Note: the PDK is modified. The flow below ran on ASAP7 with modified .lib files, in which the cells' delays, pin capacitances and power were randomly rescaled. The results are therefore not those of the original ASAP7. The other PDK files (.lef, .gds, wire RC) are unchanged.

==> src/rtl/prog_loader.sv <==
// -----------------------------------------------------------------------------
// prog_loader
//
// Purpose:
//   Write-side loader for the program RAM. It accepts a byte stream over a
//   valid/ready handshake and writes it to consecutive addresses starting at
//   address 0, using a registered write port. When the stream ends, it appends
//   a 0x00 terminator so the CPU fetch logic can find the end of the program.
//   It reports completion, program length and truncation to the top level.
//   The top level holds the CPU in reset while busy is high.
//
// Parameters:
//   DATA_WIDTH  memory word width (>= 8); bytes are zero-extended into wdata
//   ADDR_WIDTH  program memory address width
//   NUM_WORDS   memory depth (2 .. 2**ADDR_WIDTH); the last slot always holds
//               the terminator, so at most NUM_WORDS-1 program bytes are kept
//
// Ports:
//   clk       in   system clock, rising edge
//   rst       in   asynchronous active-high reset
//   start     in   one-cycle pulse, begins a load from IDLE or DONE
//   in_valid  in   input byte valid
//   in_data   in   input byte
//   in_ready  out  loader accepts in_data this cycle (high only while loading)
//   wen       out  registered memory write enable, one-cycle pulse per write
//   waddr     out  registered memory write address (holds when wen=0)
//   wdata     out  registered memory write data (holds when wen=0)
//   busy      out  load in progress
//   done      out  load complete
//   overflow  out  sticky: program was truncated at capacity
//   length    out  stored program bytes excluding terminator (valid with done)
//
// Build option:
//   PROG_LOADER_FILTER_EN  when defined, only the eight command bytes
//                          + - < > [ ] . , are stored. Other nonzero bytes are
//                          consumed but dropped. 0x00 always terminates.
// -----------------------------------------------------------------------------
module prog_loader #(
    parameter int DATA_WIDTH = 8,
    parameter int ADDR_WIDTH = 8,
    parameter int NUM_WORDS  = 256
) (
    input  logic                  clk,
    input  logic                  rst,
    input  logic                  start,
    input  logic                  in_valid,
    input  logic [7:0]            in_data,
    output logic                  in_ready,
    output logic                  wen,
    output logic [ADDR_WIDTH-1:0] waddr,
    output logic [DATA_WIDTH-1:0] wdata,
    output logic                  busy,
    output logic                  done,
    output logic                  overflow,
    output logic [ADDR_WIDTH:0]   length
);

    // One extra bit so a full count (up to NUM_WORDS-1) and length share a width.
    localparam int CW = ADDR_WIDTH + 1;

    typedef enum logic [1:0] {
        S_IDLE,
        S_LOAD,
        S_TERM,
        S_DONE
    } state_t;

    state_t                state_q, state_d;
    logic [CW-1:0]         count_q, count_d;
    logic [CW-1:0]         length_q, length_d;
    logic                  overflow_q, overflow_d;
    logic                  done_q, done_d;
    logic                  wen_q, wen_d;
    logic [ADDR_WIDTH-1:0] waddr_q, waddr_d;
    logic [DATA_WIDTH-1:0] wdata_q, wdata_d;

    logic [CW-1:0]         count_inc;
    logic                  byte_kept;

`ifdef PROG_LOADER_FILTER_EN
    always_comb begin
        unique case (in_data)
            8'h2B, 8'h2D, 8'h3C, 8'h3E,
            8'h5B, 8'h5D, 8'h2E, 8'h2C: byte_kept = 1'b1;
            default:                    byte_kept = 1'b0;
        endcase
    end
`else
    assign byte_kept = 1'b1;
`endif

    assign count_inc = count_q + CW'(1);

    always_comb begin
        // NOTE: every signal written here gets a default first, so no path can
        // leave one unassigned and infer a latch.
        state_d    = state_q;
        count_d    = count_q;
        length_d   = length_q;
        overflow_d = overflow_q;
        done_d     = 1'b0;
        wen_d      = 1'b0;
        waddr_d    = waddr_q;
        wdata_d    = wdata_q;
        in_ready   = 1'b0;
        busy       = 1'b0;

        unique case (state_q)
            S_IDLE: begin
                if (start) begin
                    state_d = S_LOAD;
                    count_d = '0;
                end
            end

            S_LOAD: begin
                // Ready depends only on state, so a source may wait for ready.
                in_ready = 1'b1;
                busy     = 1'b1;
                if (in_valid) begin
                    if (in_data == 8'h00) begin
                        state_d = S_TERM;
                    end else if (byte_kept) begin
                        wen_d   = 1'b1;
                        waddr_d = count_q[ADDR_WIDTH-1:0];
                        wdata_d = DATA_WIDTH'(in_data);
                        count_d = count_inc;
                        // Stop one slot early: the last word is reserved for
                        // the terminator.
                        if (count_inc == CW'(NUM_WORDS - 1)) begin
                            overflow_d = 1'b1;
                            state_d    = S_TERM;
                        end
                    end
                end
            end

            S_TERM: begin
                busy     = 1'b1;
                wen_d    = 1'b1;
                waddr_d  = count_q[ADDR_WIDTH-1:0];
                wdata_d  = '0;
                length_d = count_q;
                state_d  = S_DONE;
            end

            S_DONE: begin
                // done is registered, so it rises the cycle after the
                // terminator write lands and drops as soon as start is seen.
                done_d = !start;
                if (start) begin
                    state_d    = S_LOAD;
                    count_d    = '0;
                    length_d   = '0;
                    overflow_d = 1'b0;
                end
            end

            default: state_d = S_IDLE;
        endcase
    end

    // NOTE: sequential state uses non-blocking assignments so every register
    // samples the pre-edge values, independent of statement order.
    always_ff @(posedge clk or posedge rst) begin
        if (rst) begin
            state_q    <= S_IDLE;
            count_q    <= '0;
            length_q   <= '0;
            overflow_q <= 1'b0;
            done_q     <= 1'b0;
            wen_q      <= 1'b0;
            waddr_q    <= '0;
            wdata_q    <= '0;
        end else begin
            state_q    <= state_d;
            count_q    <= count_d;
            length_q   <= length_d;
            overflow_q <= overflow_d;
            done_q     <= done_d;
            wen_q      <= wen_d;
            waddr_q    <= waddr_d;
            wdata_q    <= wdata_d;
        end
    end

    assign wen      = wen_q;
    assign waddr    = waddr_q;
    assign wdata    = wdata_q;
    assign done     = done_q;
    assign overflow = overflow_q;
    assign length   = length_q;

endmodule
==> config.mk <==
export PLATFORM = asap7
export DESIGN_NAME = prog_loader
export DESIGN_NICKNAME = d
export VERILOG_FILES = /design/src/rtl/prog_loader.sv
export SDC_FILE = /design/constraint.sdc
export NUM_CORES = 1
export LEC_CHECK = 0
export ABC_AREA = 1
export BUFFER_PORTS_ARGS = -buffer_cell BUFx2_ASAP7_75t_R
export CORE_MARGIN = 0.5
export CORE_UTILIZATION = 51
export CORNER = WC
export CTS_BUF_LIST = BUFx4_ASAP7_75t_R BUFx8_ASAP7_75t_R BUFx16f_ASAP7_75t_R
export CTS_CLUSTER_DIAMETER = 5
export DETAILED_ROUTE_END_ITERATION = 16
export PLACE_DENSITY = 0.84
export SLEW_MARGIN = 5
export SYNTH_ARGS = -nofsm -noshare
export SYNTH_HDL_FRONTEND = slang
export SYNTH_SLANG_ARGS = --single-unit
export WC_NLDM_LIB_FILES = /design/modified/asap7sc7p5t_AO_RVT_SS_nldm_211120.lib /design/modified/asap7sc7p5t_INVBUF_RVT_SS_nldm_220122.lib /design/modified/asap7sc7p5t_OA_RVT_SS_nldm_211120.lib /design/modified/asap7sc7p5t_SIMPLE_RVT_SS_nldm_211120.lib /design/modified/asap7sc7p5t_SEQ_RVT_SS_nldm_220123.lib
==> constraint.sdc <==
# times in ps, capacitances in fF
create_clock -name clk -period 480 [get_ports clk]
set_clock_uncertainty 20 [all_clocks]
set_input_delay 96 -clock clk [delete_from_list [all_inputs] [get_ports clk]]
set_output_delay 96 -clock clk [all_outputs]
set_load 0.5 [all_outputs]
==> asap7_excerpts/config.mk <==
# From asap7/config.mk (excerpt)
# The design's config.mk overrides what is set with ?=.
export DONT_USE_CELLS          = *x1p*_ASAP7* *xp*_ASAP7*
export DONT_USE_CELLS          += SDF* ICG*
export IO_PLACER_H             ?= M4
export IO_PLACER_V             ?= M5
export MIN_ROUTING_LAYER       ?= M2
export MIN_CLK_ROUTING_LAYER   ?= M4
export MAX_ROUTING_LAYER       ?= M7
==> asap7_excerpts/tech.lef <==
# From asap7/lef/asap7_tech_1x_201209.lef (excerpt)
LAYER M1
  TYPE ROUTING ;
  DIRECTION VERTICAL ;
  PITCH 0.036 ;
  WIDTH 0.018 ;
END M1
LAYER M2
  TYPE ROUTING ;
  DIRECTION HORIZONTAL ;
  WIDTH 0.018 ;
  PITCH 0.045 0.036 ;
END M2
LAYER M3
  TYPE ROUTING ;
  DIRECTION VERTICAL ;
  PITCH 0.036 ;
  WIDTH 0.018 ;
END M3
LAYER M4
  TYPE ROUTING ;
  DIRECTION HORIZONTAL ;
  PITCH 0.048 ;
  WIDTH 0.024 ;
END M4
LAYER M5
  TYPE ROUTING ;
  DIRECTION VERTICAL ;
  PITCH 0.048 ;
  WIDTH 0.024 ;
END M5
LAYER M6
  TYPE ROUTING ;
  DIRECTION HORIZONTAL ;
  PITCH 0.064 ;
  WIDTH 0.032 ;
END M6
LAYER M7
  TYPE ROUTING ;
  DIRECTION VERTICAL ;
  PITCH 0.064 ;
  WIDTH 0.032 ;
  TYPE ROUTING ;
  DIRECTION VERTICAL ;
END M7
# From asap7/lef/asap7sc7p5t_28_R_1x_220121a.lef (excerpt)
SITE asap7sc7p5t
  CLASS CORE ;
  SIZE 0.054 BY 0.270 ;
END asap7sc7p5t
==> asap7_excerpts/setRC.tcl <==
# From asap7/setRC.tcl (excerpt)
# kohm/um and fF/um, for estimates until the routed wires are extracted.
set_layer_rc -layer M2 -resistance 4.62311E-02 -capacitance 1.84542E-01
set_layer_rc -layer M3 -resistance 3.63251E-02 -capacitance 1.53955E-01
set_layer_rc -layer M4 -resistance 2.03083E-02 -capacitance 1.89434E-01
set_layer_rc -layer M5 -resistance 1.93005E-02 -capacitance 1.71593E-01
set_layer_rc -layer M6 -resistance 1.18619E-02 -capacitance 1.76146E-01
set_layer_rc -layer M7 -resistance 1.25311E-02 -capacitance 1.47030E-01
set_wire_rc -signal -resistance 3.23151E-02 -capacitance 1.73323E-01
set_wire_rc -clock -resistance 5.13971E-02 -capacitance 1.44549E-01
==> asap7_excerpts/modified/cells.lib <==
/* modified .lib (not the original values) */
/* An excerpt, not the whole library; the values are the modified ones that the flow read. It holds,
   for a selection of cell families, the type with the most total area after synthesis of the first
   run. It also covers part of the worst setup path after layout of the first run. Delay tables are
   given for some arcs of that path, cut to the rows and columns near its slews and loads. The other
   tables are samples, cut to their first index points. Units and nominal conditions, the same in
   each file, are given once. Other cells, attributes and tables are omitted. */
/* /design/modified/asap7sc7p5t_AO_RVT_SS_nldm_211120.lib (modified) */
library (asap7sc7p5t_AO_RVT_SS_nldm_211120) {
  delay_model : table_lookup;
  capacitive_load_unit (1,ff);
  leakage_power_unit : "1pW";
  time_unit : "1ps";
  voltage_unit : "1V";
  nom_voltage : 0.63;
  lu_table_template (delay_template_7x7_x1) {
    variable_1 : input_net_transition;
    variable_2 : total_output_net_capacitance;
  }
  cell (AO21x1_ASAP7_75t_R) {
    area : 0.08748;
    leakage_power () {
      value : 2696.51;
    }
    pin (Y) {
      direction : output;
      function : "(A1 * A2) + (B)";
      timing () {
        related_pin : "A1";
        timing_sense : positive_unate;
        timing_type : combinational;
        cell_rise (delay_template_7x7_x1) {
          index_1 ("5, 10");
          index_2 ("0.72, 1.44");
          values ( \
            "20.1149, 24.3952", \
            "21.1443, 25.4271" \
          );
        }
      }
    }
    pin (A1) {
      direction : input;
      capacitance : 0.550521;
      rise_capacitance : 0.550521;
      fall_capacitance : 0.542554;
    }
    pin (A2) {
      direction : input;
      capacitance : 0.56523;
      rise_capacitance : 0.564975;
      fall_capacitance : 0.56523;
    }
    pin (B) {
      direction : input;
      capacitance : 0.566181;
      rise_capacitance : 0.562115;
      fall_capacitance : 0.566181;
    }
  }
}
/* /design/modified/asap7sc7p5t_INVBUF_RVT_SS_nldm_220122.lib (modified) */
library (asap7sc7p5t_INVBUF_RVT_SS_nldm_211120) {
  lu_table_template (delay_template_7x7_x1) {
    variable_1 : input_net_transition;
    variable_2 : total_output_net_capacitance;
  }
  power_lut_template (power_template_7x7_x1) {
    variable_1 : input_transition_time;
    variable_2 : total_output_net_capacitance;
  }
  cell (BUFx2_ASAP7_75t_R) {
    area : 0.0729;
    pin (Y) {
      direction : output;
      function : "A";
      timing () {
        related_pin : "A";
        timing_sense : positive_unate;
        timing_type : combinational;
        cell_rise (delay_template_7x7_x1) {
          index_1 ("20, 40");
          index_2 ("1.44, 2.88, 5.76");
          values ( \
            "20.6289, 24.2676, 30.9395", \
            "25.3244, 28.9772, 35.6553" \
          );
        }
        cell_fall (delay_template_7x7_x1) {
          index_1 ("40, 80, 160");
          index_2 ("1.44, 2.88, 5.76");
          values ( \
            "27.5925, 30.8054, 36.2349", \
            "35.2494, 38.6752, 44.3136", \
            "45.2603, 49.0533, 54.9873" \
          );
        }
      }
    }
    pin (A) {
      direction : input;
      capacitance : 0.653385;
      rise_capacitance : 0.653385;
      fall_capacitance : 0.653224;
    }
  }
  cell (BUFx6f_ASAP7_75t_R) {
    area : 0.1458;
    leakage_power () {
      value : 5374.82;
    }
    pin (Y) {
      direction : output;
      function : "A";
    }
    pin (A) {
      direction : input;
      capacitance : 1.44382;
      rise_capacitance : 1.44382;
      fall_capacitance : 1.44225;
    }
  }
  cell (INVx1_ASAP7_75t_R) {
    area : 0.04374;
    leakage_power () {
      value : 1152.67;
    }
    pin (Y) {
      direction : output;
      function : "!A";
      timing () {
        related_pin : "A";
        timing_sense : negative_unate;
        timing_type : combinational;
        cell_fall (delay_template_7x7_x1) {
          index_1 ("40, 80, 160");
          index_2 ("2.88, 5.76, 11.52");
          values ( \
            "28.4125, 40.8265, 65.5292", \
            "39.1847, 54.5962, 79.5292", \
            "53.4822, 75.3583, 106.618" \
          );
        }
      }
      internal_power () {
        related_pin : "A";
        rise_power (power_template_7x7_x1) {
          index_1 ("5, 10, 20");
          index_2 ("0.72, 1.44, 2.88");
          values ( \
            "0.07095, 0.0720453, 0.0728239", \
            "0.0689218, 0.070483, 0.0714008", \
            "0.0665979, 0.0676772, 0.0688274" \
          );
        }
      }
    }
    pin (A) {
      direction : input;
      capacitance : 0.630855;
      rise_capacitance : 0.630855;
      fall_capacitance : 0.630142;
    }
  }
}
/* /design/modified/asap7sc7p5t_OA_RVT_SS_nldm_211120.lib (modified) */
library (asap7sc7p5t_OA_RVT_SS_nldm_211120) {
  lu_table_template (delay_template_7x7_x1) {
    variable_1 : input_net_transition;
    variable_2 : total_output_net_capacitance;
  }
  power_lut_template (power_template_7x7_x1) {
    variable_1 : input_transition_time;
    variable_2 : total_output_net_capacitance;
  }
  cell (OAI21x1_ASAP7_75t_R) {
    area : 0.11664;
    leakage_power () {
      value : 3665.68;
    }
    pin (Y) {
      direction : output;
      function : "(!A1 * !A2) + (!B)";
      timing () {
        related_pin : "A1";
        timing_sense : negative_unate;
        timing_type : combinational;
        cell_rise (delay_template_7x7_x1) {
          index_1 ("5, 10, 20");
          index_2 ("0.72, 1.44, 2.88");
          values ( \
            "12.2408, 16.0285, 23.4877", \
            "13.3835, 17.1533, 24.666", \
            "15.8342, 19.6134, 27.1399" \
          );
        }
      }
      internal_power () {
        related_pin : "B";
        when : "(!A1 * A2)";
        rise_power (power_template_7x7_x1) {
          index_1 ("5, 10, 20");
          index_2 ("0.72, 1.44, 2.88");
          values ( \
            "0.17441, 0.176592, 0.178507", \
            "0.17131, 0.173487, 0.176574", \
            "0.167129, 0.170062, 0.17212" \
          );
        }
      }
    }
    pin (A1) {
      direction : input;
      capacitance : 1.05909;
      rise_capacitance : 1.05909;
      fall_capacitance : 1.04903;
    }
    pin (A2) {
      direction : input;
      capacitance : 0.900598;
      rise_capacitance : 0.900598;
      fall_capacitance : 0.898674;
    }
    pin (B) {
      direction : input;
      capacitance : 1.20259;
      rise_capacitance : 1.20164;
      fall_capacitance : 1.20259;
    }
  }
}
/* /design/modified/asap7sc7p5t_SIMPLE_RVT_SS_nldm_211120.lib (modified) */
library (asap7sc7p5t_SIMPLE_RVT_SS_nldm_211120) {
  lu_table_template (delay_template_7x7_x1) {
    variable_1 : input_net_transition;
    variable_2 : total_output_net_capacitance;
  }
  cell (AND2x2_ASAP7_75t_R) {
    area : 0.08748;
    leakage_power () {
      value : 3726.46;
    }
    pin (Y) {
      direction : output;
      function : "(A * B)";
      timing () {
        related_pin : "A";
        timing_sense : positive_unate;
        timing_type : combinational;
        cell_rise (delay_template_7x7_x1) {
          index_1 ("5, 10");
          index_2 ("1.44, 2.88, 5.76");
          values ( \
            "30.5981, 36.7334, 47.5394", \
            "32.14, 38.2723, 49.0859" \
          );
        }
      }
    }
    pin (A) {
      direction : input;
      capacitance : 0.572795;
      rise_capacitance : 0.572795;
      fall_capacitance : 0.559557;
    }
    pin (B) {
      direction : input;
      capacitance : 0.627697;
      rise_capacitance : 0.627057;
      fall_capacitance : 0.627697;
    }
  }
  cell (NAND2x1_ASAP7_75t_R) {
    area : 0.08748;
    leakage_power () {
      value : 1213.68;
    }
    pin (Y) {
      direction : output;
      function : "(!A) + (!B)";
      timing () {
        related_pin : "B";
        timing_sense : negative_unate;
        timing_type : combinational;
        cell_rise (delay_template_7x7_x1) {
          index_1 ("20, 40, 80, 160");
          index_2 ("1.44, 2.88");
          values ( \
            "20.7573, 29.6362", \
            "27.3306, 36.4769", \
            "36.5603, 48.9417", \
            "49.3604, 66.526" \
          );
        }
      }
    }
    pin (A) {
      direction : input;
      capacitance : 0.804662;
      rise_capacitance : 0.804662;
      fall_capacitance : 0.776405;
    }
    pin (B) {
      direction : input;
      capacitance : 0.804266;
      rise_capacitance : 0.804186;
      fall_capacitance : 0.804266;
    }
  }
  cell (NOR2x1_ASAP7_75t_R) {
    area : 0.08748;
    leakage_power () {
      value : 1325.48;
    }
    pin (Y) {
      direction : output;
      function : "(!A * !B)";
    }
    pin (A) {
      direction : input;
      capacitance : 0.864989;
      rise_capacitance : 0.840045;
      fall_capacitance : 0.864989;
    }
    pin (B) {
      direction : input;
      capacitance : 0.879202;
      rise_capacitance : 0.879202;
      fall_capacitance : 0.877617;
    }
  }
  cell (NOR2x2_ASAP7_75t_R) {
    area : 0.1458;
    pin (Y) {
      direction : output;
      function : "(!A * !B)";
      timing () {
        related_pin : "A";
        timing_sense : negative_unate;
        timing_type : combinational;
        cell_rise (delay_template_7x7_x1) {
          index_1 ("20, 40, 80");
          index_2 ("2.88, 5.76, 11.52, 23.04");
          values ( \
            "22.698, 31.9011, 50.1114, 86.4884", \
            "27.2491, 37.0269, 55.2205, 91.515", \
            "33.2366, 45.1056, 65.3753, 101.831" \
          );
        }
      }
    }
    pin (A) {
      direction : input;
      capacitance : 1.66532;
      rise_capacitance : 1.61786;
      fall_capacitance : 1.66532;
    }
    pin (B) {
      direction : input;
      capacitance : 1.77304;
      rise_capacitance : 1.77304;
      fall_capacitance : 1.77072;
    }
  }
  cell (OR4x1_ASAP7_75t_R) {
    area : 0.10206;
    leakage_power () {
      value : 1156.9;
    }
    pin (Y) {
      direction : output;
      function : "(A) + (B) + (C) + (D)";
      timing () {
        related_pin : "A";
        timing_sense : positive_unate;
        timing_type : combinational;
        cell_rise (delay_template_7x7_x1) {
          index_1 ("5, 10, 20");
          index_2 ("0.72, 1.44, 2.88");
          values ( \
            "18.3665, 23.0158, 31.9229", \
            "20.152, 24.8021, 33.7577", \
            "23.5207, 28.1805, 37.0325" \
          );
        }
      }
    }
    pin (A) {
      direction : input;
      capacitance : 0.731264;
      rise_capacitance : 0.731264;
      fall_capacitance : 0.727544;
    }
    pin (B) {
      direction : input;
      capacitance : 0.673042;
      rise_capacitance : 0.664595;
      fall_capacitance : 0.673042;
    }
    pin (C) {
      direction : input;
      capacitance : 0.667726;
      rise_capacitance : 0.65729;
      fall_capacitance : 0.667726;
    }
    pin (D) {
      direction : input;
      capacitance : 0.692929;
      rise_capacitance : 0.680184;
      fall_capacitance : 0.692929;
    }
  }
  cell (TIEHIx1_ASAP7_75t_R) {
    area : 0.04374;
    leakage_power () {
      value : 1.96362;
    }
    pin (H) {
      direction : output;
      function : "1";
    }
  }
  cell (XNOR2x2_ASAP7_75t_R) {
    area : 0.16038;
    leakage_power () {
      value : 4952.74;
    }
    pin (Y) {
      direction : output;
      function : "(A * B) + (!A * !B)";
      timing () {
        related_pin : "A";
        timing_sense : positive_unate;
        timing_type : combinational;
        when : "B";
        cell_rise (delay_template_7x7_x1) {
          index_1 ("5, 10, 20");
          index_2 ("1.44, 2.88");
          values ( \
            "28.3588, 33.5924", \
            "29.5357, 34.7712", \
            "31.8553, 37.0812" \
          );
        }
      }
    }
    pin (A) {
      direction : input;
      capacitance : 1.09165;
      rise_capacitance : 1.09067;
      fall_capacitance : 1.09165;
    }
    pin (B) {
      direction : input;
      capacitance : 1.03914;
      rise_capacitance : 1.03914;
      fall_capacitance : 0.936114;
    }
  }
}
/* /design/modified/asap7sc7p5t_SEQ_RVT_SS_nldm_220123.lib (modified) */
library (asap7sc7p5t_SEQ_RVT_SS_nldm_220123) {
  lu_table_template (delay_template_7x7) {
    variable_1 : input_net_transition;
    variable_2 : total_output_net_capacitance;
  }
  power_lut_template (passive_power_template_7x1) {
    variable_1 : input_transition_time;
  }
  cell (DFFASRHQNx1_ASAP7_75t_R) {
    area : 0.37908;
    leakage_power () {
      value : 5606.15;
    }
    pin (QN) {
      direction : output;
      function : "IQN";
      timing () {
        related_pin : "CLK";
        timing_sense : non_unate;
        timing_type : rising_edge;
        cell_fall (delay_template_7x7) {
          index_1 ("20, 40");
          index_2 ("1.44, 2.88");
          values ( \
            "91.4205, 105.056", \
            "98.0486, 111.693" \
          );
        }
      }
    }
    pin (CLK) {
      direction : input;
      capacitance : 0.555497;
      rise_capacitance : 0.555497;
      fall_capacitance : 0.554747;
      internal_power () {
        when : "(!D * !RESETN * !SETN * !QN)";
        rise_power (passive_power_template_7x1) {
          index_1 ("5, 10, 20");
          values ( \
            "0.129483, 0.128525, 0.127006" \
          );
        }
      }
    }
    pin (D) {
      direction : input;
      capacitance : 0.675598;
      rise_capacitance : 0.675598;
      fall_capacitance : 0.667767;
    }
    pin (RESETN) {
      direction : input;
      capacitance : 0.901152;
      rise_capacitance : 0.901152;
      fall_capacitance : 0.897364;
    }
    pin (SETN) {
      direction : input;
      capacitance : 1.3138;
      rise_capacitance : 1.3138;
      fall_capacitance : 1.31315;
    }
    ff (IQN,IQNN) {
      clear : "!SETN";
      clocked_on : "CLK";
      next_state : "!D";
      preset : "!RESETN";
    }
  }
}
(results with the modified .lib)
==> Use of the excerpt's cells after synthesis of the first run <==
{ "synth_cells_by_type": {"columns": ["cell", "count", "total_area_um2"], "rows": [
  ["DFFASRHQNx1", 39, 14.784],
  ["OAI21x1", 22, 2.566],
  ["INVx1", 48, 2.100],
  ["NAND2x1", 22, 1.925],
  ["AO21x1", 17, 1.487],
  ["NOR2x1", 13, 1.137],
  ["AND2x2", 10, 0.875],
  ["NOR2x2", 5, 0.729],
  ["OR4x1", 3, 0.306],
  ["BUFx6f", 2, 0.292],
  ["XNOR2x2", 1, 0.160],
  ["BUFx2", 1, 0.073],
  ["TIEHIx1", 1, 0.044],
  ["other types (11)", 29, 3.528],
  ["total", 213, 30.006]
]} }

==> Slew, load and delay along the final worst setup path of the first run <==
Extracted parasitics: loads include the wires, and delays are computed at the effective capacitance, not at the whole load.
{ "layout_launch": {"kind": "register to output", "launch_clk_at_ps": 57.3} }
{ "layout_arcs": {"columns": ["cell", "arc", "edges", "input_wire_delay_ps", "input_slew_ps", "output_load_fF", "arc_delay_ps"], "rows": [
  ["DFFASRHQNx1", "CLK to QN", "rise to fall", 0.0, 28.0, 2.57, 104.6],
  ["BUFx2", "A to Y", "fall to fall", 0.2, 55.2, 5.35, 38.3],
  ["NOR2x2", "A to Y", "fall to rise", 0.3, 24.8, 8.14, 40.2],
  ["INVx1", "A to Y", "rise to fall", 0.5, 67.0, 3.00, 36.2],
  ["NAND2x1", "B to Y", "fall to rise", 0.1, 40.5, 1.95, 30.6],
  ["BUFx2", "A to Y", "rise to rise", 0.2, 39.1, 0.70, 23.2]
]} }
{ "layout_path_end": {"arrival_time_ps": 332.0, "t_required_ps": 364.0, "slack_ps": 32.0} }

(results with the modified .lib)
==> results of run 1 <==
## through the flow
stage                     util (%)  area (sq um)  cells
final                         64.9          37.4    361
after CTS                     64.9          37.4    361
after global routing          64.9          37.4    361
after global placement        63.5          36.5    353
after floorplan                  -          31.7    251
after detailed placement      63.5          36.5    353
## synthesized netlist by cell type (3+ instances only)
library cell,number,area [sq um]
OAI21x1,22,2.57
OR4x1,3,0.306
NAND2x1,22,1.92
AO21x2,3,0.306
DFFASRHQNx1,39,14.8
INVx2,3,0.175
NOR2x2,5,0.729
AND2x2,10,0.875
NOR2x1,13,1.14
NAND3x1,4,0.642
AO32x1,9,1.05
INVx1,48,2.10
AO21x1,17,1.49
## flip-flops by register name, indices dropped and copies added, names as in the netlist
signal	count
done	1
state_q	2
count_q	9
length	9
waddr	8
wen	1
wdata	8
overflow	1
## power groups by stage
stage | clock, uW | combinational (uW) | sequential (uW)
floorplan | 0 | 93.8 | 61.6
global placement | 0 | 125 | 57.0
detailed placement | 0 | 126 | 57.4
CTS | 49.3 | 127 | 56.5
global route | 51.2 | 134 | 57.2
finish | 48.7 | 127 | 56.4
## cell families after synthesis
kind of cell | after synthesis | share of synthesized area [%]
compound gates | 55 | 19.5
xor+xnor | 2 | 1.07
buf+inv | 55 | 9.09
flops | 39 | 49.3
other cells | 1 | 0.146
simple gates | 61 | 20.9
## worst min path at each step
stage	startpoint	end	slack, ps	depth (start not counted)
finish	rst	wdata[5]	42	2
global route	rst	wdata[5]	46	2
CTS	rst	wdata[5]	45	2
detailed placement	overflow	overflow	59	1
global placement	overflow	overflow	59	1
floorplan	overflow	overflow	56	1
## area by class of cell
type                            instances  area share, %
Tap cell                               56           4.37
Clock buffer                            6           1.83
Tie cell                               39           4.56
Multi-Input combinational cell        118           33.3
Inverter                               52           6.36
Sequential cell                        39           39.5
Clock inverter                          2          0.429
Timing Repair Buffer                   49           9.59
## per-layer routing
layer  vias to the layer above  global-route usage, %
M1                         809                      -
M4                          26                   2.93
M2                        1091                   19.5
M5                           0                   3.11
M3                         109                   17.0
M6                           0                      0
M7                           -                      0
==> results.yml, run 1 <==
run_status:
  outcome: "completed"
drt:
  wl_um: 492
  wl_per_cell_um: 1.36
  drc: 0
  postRouteAntennaNets: 0
  wl_m3_um: 244
  vias: 2035
  drt_iter0_drc: 30
  vias_per_cell: 5.64
  m2_length_um: 184
  first_pass_iters: 4
  maxUsedRoutingLayer: "M5"
  wl_m4_um: 45
clock_network:
  post_cts_resized: 0
  cts_hold_buf: 0
  numCtsBuffers: 5
  cts_buffer_depth: 2
  clk_latency_ps: 57
  h-tree-depth: 2
  clkSinkCount: 39
  path_clk_slew_ps: 28
  cts_tree: "done"
  clockRootBuffer: "BUFx4"
  cts_setup_buffers: 0
flow_run:
  drv_cap: 0
power_and_ir_drop:
  p_clk_share_pct: 21.0
  switching_share_pct: 53.1
  ir_drop_uv: 2040
  p_leak_uw: 0.511
  p_sw_uw: 123
  pwr-share-seq_pct: 24.3
  p_comb_share_pct: 54.6
  power_uw: 232
  powerDensity_nw_per_um2: 6200
  p_int_uw: 108
synthesis:
  synth-seq-area-share_pct: 49.3
  synthArstFlopShare_pct: 100
  syn_inst: 213
  ys_types: 24
  syn_area_sq_um: 30.0
  ys_seq_elements: 39
  ys_warn_count: 1
  syn_avg_cell_area_sq_um: 0.141
  ys.flop_type: "DFFASRHQNx1"
placement:
  io_buffers: 41
  gp_congestion: 0.500
  dp_slack_ps: 48.8
  dp_hpwl_um: 397
floorplanning:
  die_w_um: 8.67
  ios: 42
  rows: 28
  start_util_pct: 52.1
  fp.dieH_um: 8.67
  core_sq_um: 57.6
  die-area_sq_um: 75.2
layout:
  syn2layout_area_growth_pct: 24.6
  fillers: 310
  antenna_cells: 0
  mostFrequentLayoutCell: "BUFx2"
  drive_above_1_share_pct: 28.5
  fin_nets: 316
  final_cell_mix: "BUFx2 (48), INVx1 (47), DFFASRHQNx1 (39), TIEHIx1 (39)"
  seq_area_sq_um: 14.8
  multi_input_area_sq_um: 12.5
worst_hold_path:
  hold_path.class: "primary input to asynchronous set/reset pin"
timing:
  worst_slack_ps: 32.0
  max_slew.worst_pin.slew_ps: 153
  hold_viol: 0
  finalCritPeriodShare_pct: 93.3
  tns_ps: 0
  rsz0062_at_grt: "no"
  period_needed_ps: 448
  max-slew-margin-rel_pct: 52.2
  final-max-slew-violation-count: 0
  timing.fmax_ghz: 2.23
  fin_hold_ws_ps: 42.2
  setup_viol: 0
critical_path:
  slowest_stage: "DFFASRHQNx1"
  path_class: "flip-flop to output port"
  endpoint: "busy"
  worstReg2RegStart: "state_q[0]"
  reg2reg_to: "waddr[6]"
  critPathTopFamily: "flip-flops"
  path_max_fanout: 7
  worst-r2r-cell-count: 8
  critPathLaunch: "state_q[1]"
  crit_buf_inv: 3
  endpoint_kind: "output port"
  cpMostUsedCell: "BUFx2"
  arrival_ps: 332
  cp-start-kind: "flip-flop"
  path_cells: "BUFx2 -> NOR2x2 -> INVx1 -> NAND2x1 -> BUFx2"
  required_ps: 364
  cp.depth: 5
  critical-path-max-stage-delay_ps: 105
  r2r_slack_ps: 43
global_routing:
  grt_use_total_pct: 8.67
  gr-total-overflow: 0
  grt_pass1_vias: 1965
  grt_pass1_wl_um: 840
  grt_max_degree: 21
Note: power is estimated with default switching activity, not from simulation.
==> run 2, diff against run 1 <==
- clock period: 480 -> 580 ps (I/O delays scaled with it)
(results with the modified .lib)
==> run 2 against run 1 <==
Sequential share of layout area increased by 0.42 points. Register-to-register slack better by 66 ps. Sequential power decreased by 9.9%. Flip-flop and latch count stayed put. Critical path depth decreased by 1. Via count grew 1.7%. Utilization is 0.68 points lower. Global-route usage hardly changed. Power decreased by 18%. Clock power fell by 14%. Clock-buffer cell count is 1 higher. Critical path type unchanged. Largest cell class unchanged. Largest power group unchanged.
==> results.yml, run 2 (synthesis gave the netlist of run 1 again) <==
layout:
  fin_nets: 310
  drive_above_1_share_pct: 26.8
  mostFrequentLayoutCell: "INVx1"
  antenna_cells: 0
  fin_util_pct: 64.3
  syn2layout_area_growth_pct: 23.3
  fin_cells: 355
  final_cell_mix: "INVx1 (48), BUFx2 (43), DFFASRHQNx1 (39), TIEHIx1 (39)"
  final_area_sq_um: 37.0
timing:
  setup_viol: 0
  timing.fmax_ghz: 2.09
  finalCritPeriodShare_pct: 82.5
  max-slew-margin-rel_pct: 40.7
  hold_viol: 0
  rsz0062_at_grt: "no"
  tns_ps: 0
  final-max-slew-violation-count: 0
  period_needed_ps: 479
  max_slew.worst_pin.slew_ps: 190
critical_path:
  crit_buf_inv: 2
  path_class: "flip-flop to output port"
  critical-path-max-stage-delay_ps: 127
  arrival_ps: 343
  slowest_stage: "DFFASRHQNx1"
  required_ps: 444
  path_cells: "NOR2x2 -> INVx1 -> NAND2x1 -> BUFx2"
  cp-start-kind: "flip-flop"
  path_max_fanout: 7
  critPathTopFamily: "flip-flops"
  endpoint_kind: "output port"
clock_network:
  post_cts_resized: 0
  clockRootBuffer: "BUFx4"
  numCtsBuffers: 5
  h-tree-depth: 2
  path_clk_slew_ps: 26
  clk_latency_ps: 56
  cts_tree: "done"
  clkSinkCount: 39
  cts_buffer_depth: 2
  cts_hold_buf: 0
  cts_setup_buffers: 0
floorplanning:
  ios: 42
  fp.dieH_um: 8.67
  core_sq_um: 57.6
  die_w_um: 8.67
  start_util_pct: 52.1
  die-area_sq_um: 75.2
  rows: 28
power_and_ir_drop:
  ir_drop_uv: 1910
  power_uw: 190
  powerDensity_nw_per_um2: 5130
  p_leak_uw: 0.504
placement:
  io_buffers: 41
  placed_area_sq_um: 36.1
  placed_cells: 347
  gp_congestion: 0.520
  dp_hpwl_um: 382
global_routing:
  gr-total-overflow: 0
  grt_pass1_vias: 1936
  grt_max_degree: 27
  grt_pass1_wl_um: 829
  grt_use_total_pct: 8.63
run_status:
  outcome: "completed"
drt:
  postRouteAntennaNets: 0
  maxUsedRoutingLayer: "M5"
  drt_iter0_drc: 58
  m2_length_um: 184
  wl_um: 496
  drc: 0
  vias: 2070
  wl_m3_um: 243
  wl_per_cell_um: 1.40
  first_pass_iters: 4
  vias_per_cell: 5.83
  wl_m4_um: 51
flow_run:
  drv_cap: 0
worst_hold_path:
  hold_path.class: "flip-flop to flip-flop"
-- run 2: cell types whose count changed in the layout (fill, tap and decap cells not counted) --
| cell | delta |
|---|---|
| BUFx2 | -5 |
| BUFx8 | +1 |
| INVx4 | -1 |
| BUFx3 | -1 |
| INVx1 | +1 |
| INVx3 | -1 |
-- run 2: layout make-up --
type                            instances  area [sq um]
Inverter                               52          2.38
Tap cell                               56          1.63
Clock buffer                            7         0.860
Fill cell                             314          20.6
Tie cell                               39          1.71
Sequential cell                        39          14.8
Multi-Input combinational cell        118          12.5
Timing Repair Buffer                   43          3.13
Clock inverter                          1        0.0437
-- run 2: layer usage --
layer  up-vias  global-route usage (%)
M7           -                       0
M6           0                       0
M5           0                    3.11
M4          26                    3.20
M3         125                    16.3
M2        1122                    20.0
M1         797                       -
-- run 2: report_power, final --
group	internal, uW	leakage, uW	switching, uW
clock	18.8	0.0147	23.1
combinational	31.3	0.381	65.5
sequential	40.2	0.108	10.4
total	90.3	0.504	99.0
-- run 2: worst paths after layout --
path	to	slack [ps]	depth (start not counted)	start
setup / recovery	busy	101	4	state_q[1]
hold / removal	overflow	59	1	overflow
setup reg to reg	waddr[0]	109	7	state_q[1]
hold reg to reg	overflow	59	1	overflow
max in group asynchronous	wdata[3]	342	3	rst
min in group asynchronous	wdata[0]	75	2	rst
-- run 2: stage by stage --
step	setup WS (ps)	hold slack (ps)
after floorplan	178	56.2
after global placement	121	59.4
after detailed placement	112	59.7
after CTS	102	59.2
after global routing	88.1	62.0
final	101	58.6
==> run 3, diff against run 2 <==
- PLACE_DENSITY: 0.84 -> 0.87
- clock period: 580 -> 390 ps (I/O delays scaled with it)
(results with the modified .lib)
==> run 3 against run 2 <==
Non-clock buffer count rose by 16. First-iteration DRC count fell by 29%. Critical path depth rose by 2. Utilization rose by 2.4 points. Sequential power rose by 35%. Register-to-register slack got worse by 92 ps.
==> results.yml, run 3 (synthesis gave the netlist of run 1 again) <==
run_status:
  outcome: "completed"
power_and_ir_drop:
  ir_drop_uv: 2640
  p_leak_uw: 0.531
  p_comb_share_pct: 57.4
  powerDensity_nw_per_um2: 7690
  pwr-share-seq_pct: 23.3
  switching_share_pct: 52.1
  power_uw: 295
  p_clk_share_pct: 19.3
  p_sw_uw: 154
  p_int_uw: 141
clock_network:
  cts_tree: "done"
  numCtsBuffers: 5
  cts_hold_buf: 0
  clockRootBuffer: "BUFx4"
  cts_buffer_depth: 2
  clk_latency_ps: 56
  h-tree-depth: 2
  clkSinkCount: 39
  path_clk_slew_ps: 27
layout:
  fin_util_pct: 66.6
  antenna_cells: 0
  final_area_sq_um: 38.3
  fin_nets: 326
  drive_above_1_share_pct: 31.5
  final_cell_mix: "BUFx2 (55), INVx1 (46), DFFASRHQNx1 (39), TIEHIx1 (39), OAI21x1 (22)"
  mostFrequentLayoutCell: "BUFx2"
  syn2layout_area_growth_pct: 27.8
critical_path:
  worstReg2RegStart: "state_q[0]"
  slowest_stage: "DFFASRHQNx1"
  path_cells: "INVx4 -> NOR2x2 -> BUFx6f -> INVx4 -> NAND2x2 -> BUFx2"
  cpMostUsedCell: "INVx4"
  path_class: "flip-flop to output port"
  critPathLaunch: "state_q[0]"
  required_ps: 292
  endpoint_kind: "output port"
  arrival_ps: 282
  critical-path-max-stage-delay_ps: 108
  cp-start-kind: "flip-flop"
  path_max_fanout: 6
global_routing:
  grt_pass1_vias: 1986
  grt_pass1_wl_um: 863
  gr-total-overflow: 0
  grt_max_degree: 26
  grt_use_total_pct: 8.96
drt:
  wl_m4_um: 45
  wl_per_cell_um: 1.37
  vias_per_cell: 5.68
  vias: 2101
  postRouteAntennaNets: 0
  first_pass_iters: 3
  drc: 0
  wl_um: 507
  m2_length_um: 181
  drt_iter0_drc: 41
  wl_m3_um: 260
floorplanning:
  core_sq_um: 57.6
  ios: 42
  fp.dieH_um: 8.67
  die_w_um: 8.67
  rows: 28
  start_util_pct: 52.1
  die-area_sq_um: 75.2
placement:
  placed_area_sq_um: 37.3
  dp_hpwl_um: 397
  io_buffers: 41
  gp_congestion: 0.508
timing:
  final-max-slew-violation-count: 0
  timing.fmax_ghz: 2.63
  max-slew-margin-rel_pct: 56.2
  rsz0062_at_grt: "no"
  period_needed_ps: 380
  finalCritPeriodShare_pct: 97.4
  setup_viol: 0
  max_slew.worst_pin.slew_ps: 140
  hold_viol: 0
  tns_ps: 0
worst_hold_path:
  hold_path.class: "primary input to asynchronous set/reset pin"
flow_run:
  drv_cap: 0
## run 3: critical path: cells and delay by family (launching register included)
family        cells  cell delay [ps]
flops             1              108
buf+inv           4               81
simple gates      2               34
## run 3: final timing paths
kind	to	slack [ps]	cells past startpoint
worst max-delay path	busy	10	6
worst min-delay path	length[0]	25	2
worst max register to register	waddr[2]	16	9
worst min register to register	overflow	60	1
max in group asynchronous	wdata[1]	221	3
min in group clk	overflow	37	3
## run 3: area by class of cell
| cell class | instances | area [sq um] |
|---|---|---|
| Multi-Input combinational cell | 118 | 12.6 |
| Sequential cell | 39 | 14.8 |
| Tap cell | 56 | 1.63 |
| Tie cell | 39 | 1.71 |
| Fill cell | 307 | 19.2 |
| Clock inverter | 1 | 0.0729 |
| Timing Repair Buffer | 59 | 4.48 |
| Inverter | 52 | 2.42 |
| Clock buffer | 6 | 0.685 |
## run 3: metal layers
| metal | global-route usage [%] | vias up | share of wire, % |
|---|---|---|---|
| M5 | 3.23 | 0 | 3.7 |
| M1 | - | 828 | - |
| M4 | 2.60 | 28 | 8.9 |
| M3 | 18.0 | 130 | 51 |
| M2 | 20.1 | 1115 | 36 |
| M6 | 0 | 0 | 0 |
| M7 | 0 | - | 0 |
## run 3: metrics by stage
| step | instances | setup slack [ps] | hold slack (ps) |
|---|---|---|---|
| 3_5_place_dp | 361 | 21.4 | 59.3 |
| 5_1_grt | 370 | 0.208 | 23.8 |
| 3_3_place_gp | 361 | 24.7 | 59.8 |
| 4_1_cts | 369 | 1.54 | 23.0 |
| 6_report | 370 | 10.3 | 24.9 |
| 2_1_floorplan | 251 | -8.65 | 56.2 |
## run 3: timing repair
| action | CTS | global route |
|---|---|---|
| setup buffers | 1 | 1 |
| pin swaps | 0 | 1 |
| endpoints found under the setup margin | 1 | 1 |
| resized for setup | 5 | 3 |
## run 3: power by group through the flow
stage	logic (uW)	registers (uW)	clock network, uW
finish	169	68.8	56.9
floorplan	116	75.9	0
CTS	165	68.9	57.6
detailed placement	161	70.4	0
global route	179	69.6	60.7
global placement	159	70.3	0
